### src/rtl/mux_eight_arbiter_if.sv
// mux_eight_arbiter_if
// Bundles the request/data inputs and the grant/select/result outputs of the
// eight-way shared-line arbiter.
//   req    [7:0] : request vector, bit i = requester i
//   d      [7:0] : data bits, d[i] belongs to requester i
//   gnt    [7:0] : one-hot grant, zero when idle
//   sel    [2:0] : index of the current/last owner
//   busy         : high while a grant is active
//   result       : d[sel] while busy, else 0
// master = requester side, slave = arbiter side.
interface mux_eight_arbiter_if;
  logic [7:0] req;
  logic [7:0] d;
  logic [7:0] gnt;
  logic [2:0] sel;
  logic       busy;
  logic       result;

  modport master (output req, output d, input gnt, input sel, input busy, input result);
  modport slave  (input req, input d, output gnt, output sel, output busy, output result);
endinterface

### src/rtl/mux_eight_arbiter.sv
// mux_eight_arbiter
// Round-robin arbiter and sequencer for an 8-to-1 single-bit selector.
// One requester owns the shared line at a time. Ownership ends when the owner
// drops its request or after MAX_HOLD consecutive cycles. Priority then rotates
// to the index just above the released owner.
// Ports:
//   clk  : rising-edge clock
//   rst  : synchronous active-high reset
//   bus  : mux_eight_arbiter_if.slave (req, d in; gnt, sel, busy, result out)
// Parameter:
//   MAX_HOLD : maximum consecutive grant cycles, 1..16
module mux_eight_arbiter #(
  parameter int MAX_HOLD = 4
) (
  input logic               clk,
  input logic               rst,
  mux_eight_arbiter_if.slave bus
);

  localparam logic [0:0] IDLE  = 1'b0;
  localparam logic [0:0] GRANT = 1'b1;
  localparam logic [3:0] HOLD_LAST = 4'(MAX_HOLD - 1);

  logic [0:0] state_r, state_nx_s;
  logic [2:0] ptr_r, ptr_nx_s;
  logic [3:0] hcnt_r, hcnt_nx_s;
  logic [2:0] sel_r, sel_nx_s;
  logic [7:0] gnt_r, gnt_nx_s;
  logic       busy_r, busy_nx_s;

  logic       release_s;
  logic       any_req_s;
  logic [2:0] start_s;
  logic [2:0] winner_s;

  // First set bit of r scanning upward from start, modulo 8. Scanning offsets
  // from high to low lets the smallest offset overwrite the others.
  function automatic logic [2:0] find_winner(input logic [7:0] r, input logic [2:0] start);
    logic [2:0] idx;
    logic [2:0] win;
    win = start;
    for (int i = 7; i >= 0; i--) begin
      idx = start + 3'(i);
      if (r[idx]) begin
        win = idx;
      end else begin
        win = win;
      end
    end
    return win;
  endfunction

  // A release happens when the owner lets go or its hold budget is spent.
  assign release_s = (state_r == GRANT) && (!bus.req[sel_r] || (hcnt_r == HOLD_LAST));
  assign any_req_s = |bus.req;
  // On release the search starts just above the owner, which makes a
  // hold-limited owner the lowest priority for the re-grant. When the owner
  // dropped, its req bit is already 0, so no explicit mask is needed.
  assign start_s   = release_s ? (sel_r + 3'd1) : ptr_r;
  assign winner_s  = find_winner(bus.req, start_s);

  // Next-state and next-output computation.
  always_comb begin
    state_nx_s = state_r;
    ptr_nx_s   = ptr_r;
    hcnt_nx_s  = hcnt_r;
    sel_nx_s   = sel_r;
    gnt_nx_s   = gnt_r;
    busy_nx_s  = busy_r;
    case (state_r)
      IDLE: begin
        if (any_req_s) begin
          state_nx_s = GRANT;
          sel_nx_s   = winner_s;
          gnt_nx_s   = 8'd1 << winner_s;
          busy_nx_s  = 1'b1;
          hcnt_nx_s  = 4'd0;
        end else begin
          gnt_nx_s  = 8'd0;
          busy_nx_s = 1'b0;
        end
      end
      GRANT: begin
        if (!release_s) begin
          hcnt_nx_s = hcnt_r + 4'd1;
        end else begin
          ptr_nx_s = start_s;
          if (any_req_s) begin
            sel_nx_s  = winner_s;
            gnt_nx_s  = 8'd1 << winner_s;
            busy_nx_s = 1'b1;
            hcnt_nx_s = 4'd0;
          end else begin
            // sel keeps the last owner so the selector stays stable.
            state_nx_s = IDLE;
            gnt_nx_s   = 8'd0;
            busy_nx_s  = 1'b0;
            hcnt_nx_s  = 4'd0;
          end
        end
      end
      default: begin
        state_nx_s = IDLE;
        gnt_nx_s   = 8'd0;
        busy_nx_s  = 1'b0;
        hcnt_nx_s  = 4'd0;
      end
    endcase
  end

  // State and registered outputs, with synchronous reset.
  always_ff @(posedge clk) begin
    if (rst) begin
      state_r <= IDLE;
      ptr_r   <= 3'd0;
      hcnt_r  <= 4'd0;
      sel_r   <= 3'd0;
      gnt_r   <= 8'd0;
      busy_r  <= 1'b0;
    end else begin
      state_r <= state_nx_s;
      ptr_r   <= ptr_nx_s;
      hcnt_r  <= hcnt_nx_s;
      sel_r   <= sel_nx_s;
      gnt_r   <= gnt_nx_s;
      busy_r  <= busy_nx_s;
    end
  end

  assign bus.gnt    = gnt_r;
  assign bus.sel    = sel_r;
  assign bus.busy   = busy_r;
  // Unregistered selector path: follows d combinationally.
  assign bus.result = busy_r ? bus.d[sel_r] : 1'b0;

endmodule

### src/flat_wrapper.sv
// flat-port wrapper written by rule: the top's interface ports become plain ports
module mux_eight_arbiter_flat 
#(
  parameter int MAX_HOLD = 4
)
  (clk, rst, bus_req, bus_d, bus_gnt, bus_sel, bus_busy, bus_result);
  mux_eight_arbiter_if bus_i ();
  input logic clk;
  input logic rst;
  input wire logic [$bits(bus_i.req)-1:0] bus_req;
  input wire logic [$bits(bus_i.d)-1:0] bus_d;
  output wire logic [$bits(bus_i.gnt)-1:0] bus_gnt;
  output wire logic [$bits(bus_i.sel)-1:0] bus_sel;
  output wire logic [$bits(bus_i.busy)-1:0] bus_busy;
  output wire logic [$bits(bus_i.result)-1:0] bus_result;
  assign bus_i.req = bus_req;
  assign bus_i.d = bus_d;
  assign bus_gnt = bus_i.gnt;
  assign bus_sel = bus_i.sel;
  assign bus_busy = bus_i.busy;
  assign bus_result = bus_i.result;
  mux_eight_arbiter #(.MAX_HOLD(MAX_HOLD)) u_core (.clk(clk), .rst(rst), .bus(bus_i));
endmodule
### config.mk
export PLATFORM = asap7
export DESIGN_NAME = mux_eight_arbiter_flat
export DESIGN_NICKNAME = d
export VERILOG_FILES = /design/src/rtl/mux_eight_arbiter_if.sv /design/src/rtl/mux_eight_arbiter.sv /design/src/flat_wrapper.sv
export SDC_FILE = /design/constraint.sdc
export NUM_CORES = 1
export LEC_CHECK = 0
export ABC_CLOCK_PERIOD_IN_PS = 790
export BUFFER_PORTS_ARGS = -buffer_cell BUFx2_ASAP7_75t_R
export CAP_MARGIN = 0
export CORE_MARGIN = 1
export CORE_UTILIZATION = 60
export CORNER = TC
export DETAILED_ROUTE_END_ITERATION = 10
export PLACE_DENSITY = 0.83
export SKIP_CTS_REPAIR_TIMING = 1
export SYNTH_ARGS = -nofsm -noshare
export SYNTH_HDL_FRONTEND = slang
export SYNTH_SLANG_ARGS = --single-unit
### constraint.sdc
# times in ps, capacitances in fF
create_clock -name clk -period 790 [get_ports clk]
set_clock_uncertainty 15 [all_clocks]
set_input_delay 237 -clock clk [delete_from_list [all_inputs] [get_ports clk]]
set_output_delay 237 -clock clk [all_outputs]
set_load 1 [all_outputs]
After elaboration in Yosys (flattened, before gate mapping)
Cells that the tools add are included.
- bits in registers: 20
- output and inout port bits: 13
- logic and storage cells: 78
- equal/unequal tests: 3
- magnitude comparators: 9
- shift-type cells: 1
- bitwise operators: 1
- muxes and demuxes: 44
- reductions and logical operators: 5
- add/subtract/negate cells: 9
- operators by type and width (operator ; count):
    $lt 3x4->1 const B ; 9
    $mux 3 ; 11
    $bmux 1 s3 ; 10
    $mux 8 ; 2
    $pmux 8 s2 ; 1
    $mux 1 ; 14
    $add 3x3->3 const B ; 4
    $mux 4 ; 2
    $pmux 4 s2 ; 1
    $reduce_or 8->1 ; 1
    $shl 1x3->8 const A ; 1
    $add 3x1->3 const B ; 2
    $add 3x2->3 const B ; 2
    $pmux 3 s2 ; 1
    $add 4x1->4 const B ; 1
    $eq 4x2->1 const B ; 1
    $pmux 1 s2 ; 2
    $ne 2x1->1 const B ; 1
    $ne 2x2->1 const B ; 1
    $reduce_and 2->1 ; 1
    $logic_and 1x1->1 ; 1
    $logic_not 1->1 ; 1
    $logic_or 1x1->1 ; 1
    $not 1->1 ; 1

Depth between registers and ports, before layout
- word-level depth: 21
- mapped depth: 15

Worst setup path after synthesis
No wires, ideal clock.
- kind: input to register
- start point: input port bus_req[3]
- end point: register u_core.sel_r[0], in the netlist u_core.bus.sel[0]
- library setup time: 20.2 ps
- setup slack: 96.0 ps
- required time: 754.8 ps
- arrival time: 658.8 ps
- cell stages on the path: 14
- cells stage by stage: BUFx3 -> OR2x2 -> OAI21x1 -> AOI221x1 -> AO21x2 -> AOI21x1 -> BUFx6f -> AO21x2 -> AOI211x1 -> AO21x1 -> AND3x1 -> OR4x1 -> AOI211x1 -> OA211x2
- cells in the longest elaborated chain, start to end: 20
- ends and longest elaborated chain (what ; RTL line ; text):
    start, declared ; flat_wrapper.sv:10 ; input wire logic [$bits(bus_i.req)-1:0] bus_req;
    $bmux 1 s3 ; mux_eight_arbiter.sv:54 ; assign release_s = (state_r == GRANT) && (!bus.req[sel_r] || (hcnt_r == HOLD_LAST));
    $mux 1 (not written as such) ; mux_eight_arbiter.sv:54 ;
    $logic_not 1->1 ; mux_eight_arbiter.sv:54 ;
    $logic_or 1x1->1 ; mux_eight_arbiter.sv:54 ;
    $logic_and 1x1->1 ; mux_eight_arbiter.sv:54 ;
    $mux 3 ; mux_eight_arbiter.sv:59 ; assign start_s = release_s ? (sel_r + 3'd1) : ptr_r;
    $add 3x3->3 ; mux_eight_arbiter.sv:43 ; idx = start + 3'(i);
    $bmux 1 s3 ; mux_eight_arbiter.sv:44 ; if (r[idx]) begin
    $mux 1 (not written as such) ; mux_eight_arbiter.sv:44 ;
    $mux 3 (8 in a row) ; mux_eight_arbiter.sv:44 ;
    $mux 3 ; mux_eight_arbiter.sv:72, mux_eight_arbiter.sv:88 ;
    $mux 3 ; mux_eight_arbiter.sv:84 ; if (!release_s) begin
    $pmux 3 s2 ; mux_eight_arbiter.sv:70 ; case (state_r)
    end signal, assigned ; mux_eight_arbiter.sv:124 ; sel_r <= sel_nx_s;
    end, declared ; mux_eight_arbiter.sv:27 ; logic [2:0] sel_r, sel_nx_s;
Several ways; a longest one is shown, not always the timed one. The select of a mux whose other input is x is not followed.
A chain may end at the register's enable or synchronous reset.

Worst setup path in the final report
- start point: input port bus_req[6]
- end point: register u_core.sel_r[0], in the netlist u_core.bus.sel[0]
Same word-level chain as after synthesis.

==> impl.org <==
** Run status
- The run finished with clean final reports.

** Layout
- The post-route netlist has 40.4% of its cells at a drive strength greater than 1.
- The area growth from synthesis to layout is 7.01%.
- The repair_antennas step left the layout with diodes totalling 0.
- NumNets Final :: between 300 and 400
- Number of fill cells :: roughly 330
- Utilization after layout :: 67.1%
- The finished cells cover around 37 um2.

** GRT
- Most utilized layer in the global route result :: M2
- M4 capacity usage during global routing :: under 10%
- Vias in the first global route :: ~2700
- GRT Total Usage :: 9.88%
- Grt total ovfl :: 0
- The first global-routing pass estimated between 1000 and 1500 um of wire.
- In the global route stage, M3 resource usage came out at 20.6%.
- Global routing used roughly 23% of the available M2 tracks.
- Maximum number of pins on one net before global-route repair :: 18

** Placement
- The HPWL after detailed placement is ~560 um.
- The congestion estimate from routability-driven global placement came to 0.538.
- Port buffer count :: 30
- Once placement finished, the instance area stood at 36.7 um2.

** Setup path
- Dominant cell type by count on the critical path :: OA211x2_ASAP7_75t_R
- Critical path's slowest cell :: OAI21x1_ASAP7_75t_R
- Largest delay contributor family on the critical path :: compound AO/OA/AOI/OAI gates
- Kind of critical path :: input port to flip-flop
- The worst setup path is launched from an input port.
- STA classifies the critical path endpoint as a flip-flop.
- On the worst path, the slowest cell contributes a delay of ~55 ps.
- CP Buf/Inv Count :: 2
- Critical Path Fanout Max :: 13
- Worst endpoint data arrival time :: roughly 720 ps
- Walking the worst path, the cells encountered are BUFx2, NAND2x1, OA211x2, AO21x1, OA21x2, OAI21x1, BUFx3, AO21x1, AND4x1, AOI21x1, OA211x2, OA211x2, AOI211x1, OA211x2.
- Data required time of the worst path :: 812 ps

** Synthesis
- Mapped cell area :: about 35 um2
- After synthesis, the largest area contributor takes up 16.9% of total cell area.
- Syn Inst Count :: 303
- Count of yosys warnings during synthesis :: 1
- Average cell area after synthesis :: around 0.11 um2
- Yosys instantiated no cell more often than AO21x1_ASAP7_75t_R.
- For this run, the register share of the synthesized area comes to 16.9%.
- Most frequently used flop master after synthesis :: DFFHQNx1_ASAP7_75t_R
- The number of nets handed over by synthesis was between 300 and 400.
- After synthesis, the cell types taking the most area are DFFHQNx1_ASAP7_75t_R, OA211x2_ASAP7_75t_R, AO21x1_ASAP7_75t_R.
- Dominant cell type by area after synthesis :: DFFHQNx1_ASAP7_75t_R
- Sorting the synthesized cells by how often they occur yields AO21x1_ASAP7_75t_R, AND2x2_ASAP7_75t_R, OA211x2_ASAP7_75t_R, AND3x1_ASAP7_75t_R, INVx1_ASAP7_75t_R.
- Ys async rst share :: 0%
- FF+latch count, synth :: 20
- The number of different library cells used by synthesis comes to 34.

** Clock tree
- The clock net in this run drives a total of 20 sinks.
- The longest clock path from root to sink contains 2 buffers.
- In this run the number of H-tree levels came out at 1.
- Clock transition at the register clock pins on the worst setup and hold paths after CTS :: ~37 ps
- Clock tree from TritonCTS :: done
- In this run, CTS created clock tree buffers numbering 3.
- The cell sitting at the root of the clock tree is a BUFx2_ASAP7_75t_R.
- Source-to-sink clock delay at the later pin of the worst-skew pair :: around 48 ps

** Pwr
- Total power for the finished layout comes to ~400 uW.
- In this run, flip-flops and latches consume between 10% and 20% of the power.
- The analysis attributes to cell leakage a power of between 0.02 and 0.03 uW.
- Switching power of the nets :: between 150 and 200 uW
- Peak supply drop :: 2.57 mV
- Logic gate share of total power :: 82.8%
- Net switching is between 40% and 50% of the power.
- Power per cell area :: 10700 mW/mm2
- Clock network power share :: under 10%
- Internal Pwr Total :: 205 uW

** Floorplanning
- Die boundary height :: approximately 9.6 um
- Core region area :: between 50 and 60 um2
- The floorplan has 27 rows.
- Initial standard-cell utilization of the core :: approximately 63%
- Measured along the x axis, the die boundary spans between 9 and 10 um.
- Floorplan die area :: 91.9 um2
- Pin placement for this block handled 31 I/O pins.

** Job
- Max-cap violations in this run came to 0.

** Timing
- The number of pins with negative max-slew slack in the final report came to 0.
- The total count of hold-check failures in the final report is 0.
- Final Setup Violations :: 0
- Min Clock Period, post-route :: between 700 and 800 ps
- In this run the tightest slew margin relative to its limit is 58.0%.
- Period utilization :: 88.9%
- For the pin with the worst max-slew slack, the measured transition is 134 ps.
- Maximum clock frequency :: between 1 and 1.5 GHz
- Sum of negative setup slack :: 0 ps
- Setup repair after global routing left no endpoint under its margin.

** Drt
- The first detailed-routing pass ran for 4 iterations.
- Dividing the detail-routed wire length by the instance count gives about 1.9 um.
- The count of nets left with antenna violations once routing finished came out at 0.
- Avg Vias per Cell :: 7.86
- Sum of routed wire length over all layers :: 716 um
- The first routing iteration left 79 violations.
- Routed via count :: 2956
- In the routed design, unresolved DRC markers number 0.

** Min path
- Class of the tightest hold or removal check :: flip-flop to flip-flop
## metal layers
layer  up-vias  routed length [um]  part of all wire, %
M6           0                   1                 0.14
M1        1170                   -                    -
M2        1547                 241                   34
M7           -                   0                    0
M5           2                  12                  1.7
M3         215                 368                   51
M4          22                  92                   13
## cells in the final DEF, fill, tap and decap left out
master / instances
OAI21x1_ASAP7_75t_R: 4
AO211x2_ASAP7_75t_R: 5
AO21x1_ASAP7_75t_R: 31
OA22x2_ASAP7_75t_R: 2
OR4x1_ASAP7_75t_R: 11
OR2x2_ASAP7_75t_R: 8
XNOR2x2_ASAP7_75t_R: 1
AO22x1_ASAP7_75t_R: 4
AND3x1_ASAP7_75t_R: 23
OR3x1_ASAP7_75t_R: 10
OA211x2_ASAP7_75t_R: 28
AND2x2_ASAP7_75t_R: 29
NAND2x1_ASAP7_75t_R: 14
AO32x1_ASAP7_75t_R: 8
DFFHQNx1_ASAP7_75t_R: 20
XOR2x2_ASAP7_75t_R: 1
NOR2x1_ASAP7_75t_R: 12
NOR3x1_ASAP7_75t_R: 2
AOI211x1_ASAP7_75t_R: 10
AO221x1_ASAP7_75t_R: 2
AO21x2_ASAP7_75t_R: 4
INVx2_ASAP7_75t_R: 2
INVx1_ASAP7_75t_R: 23
AND4x1_ASAP7_75t_R: 4
OA21x2_ASAP7_75t_R: 9
BUFx2_ASAP7_75t_R: 33
AOI221x1_ASAP7_75t_R: 3
INVx3_ASAP7_75t_R: 1
AOI21x1_ASAP7_75t_R: 10
OA222x2_ASAP7_75t_R: 1
OR3x2_ASAP7_75t_R: 2
OAI22x1_ASAP7_75t_R: 1
BUFx3_ASAP7_75t_R: 4
## registers in the layout (all words and copies together), names as in the netlist
register and count:
u_core.state_r 1, u_core.hcnt_r 4, u_core.bus.busy 1, u_core.bus.sel 3, u_core.ptr_r 3, u_core.bus.gnt 8
## worst register-to-register path, stage by stage, from the launching register on
cell and delay, ps:
DFFHQNx1_ASAP7_75t_R 111, INVx2_ASAP7_75t_R 53, OAI21x1_ASAP7_75t_R 30, AO21x1_ASAP7_75t_R 46, OA21x2_ASAP7_75t_R 43, OAI21x1_ASAP7_75t_R 43, BUFx3_ASAP7_75t_R 47, AND2x2_ASAP7_75t_R 30
AO22x1_ASAP7_75t_R 38, OR2x2_ASAP7_75t_R 32, AND3x1_ASAP7_75t_R 19, OR4x1_ASAP7_75t_R 44, AOI211x1_ASAP7_75t_R 32, OA211x2_ASAP7_75t_R 37
## final timing paths
path	start	slack, ps	cells past startpoint	to
setup / recovery	bus_req[6]	87	14	u_core.bus.sel[0]
hold / removal	u_core.bus.gnt[4]	47	2	u_core.bus.gnt[4]
setup reg to reg	u_core.bus.sel[0]	162	13	u_core.bus.sel[0]
hold reg to reg	u_core.bus.gnt[4]	47	2	u_core.bus.gnt[4]
## cell type report
class	count	area, um2	area share, %
Multi-Input combinational cell	239	25.6	69.3
Sequential cell	20	5.83	15.8
Timing Repair Buffer	34	2.54	6.86
Tap cell	54	1.57	4.26
Inverter	25	1.12	3.04
Clock buffer	3	0.219	0.592
Clock inverter	1	0.0729	0.197
## power groups by stage
stage               clock network [uW]  registers (uW)  logic, uW
floorplan                            0            49.9        309
global placement                     0            55.3        323
detailed placement                   0            55.3        326
CTS                               14.1            53.9        326
global route                      15.3            54.6        342
finish                            14.3            53.9        328
## cells by family (layout without fill, tap and decap cells)
logic type,Yosys count,count (layout),share of synthesized area (%)
AO/OA/AOI/OAI,122,122,42.9
flip-flops,20,20,16.9
AND/OR/NAND/NOR,115,115,30.3
buffers and inverters,44,63,8.99
XOR/XNOR,2,2,0.929
## per-stage QoR
stage | setup slack, ps | hold slack, ps | std cells
global route | 74.9 | 49.2 | 376
global placement | 36.6 | 48.1 | 372
CTS | 91.7 | 47.6 | 376
finish | 87.4 | 47.3 | 376
floorplan | 96.0 | 50.9 | 303
detailed placement | 34.1 | 49.0 | 372
Power figures use the tool's default switching activity.
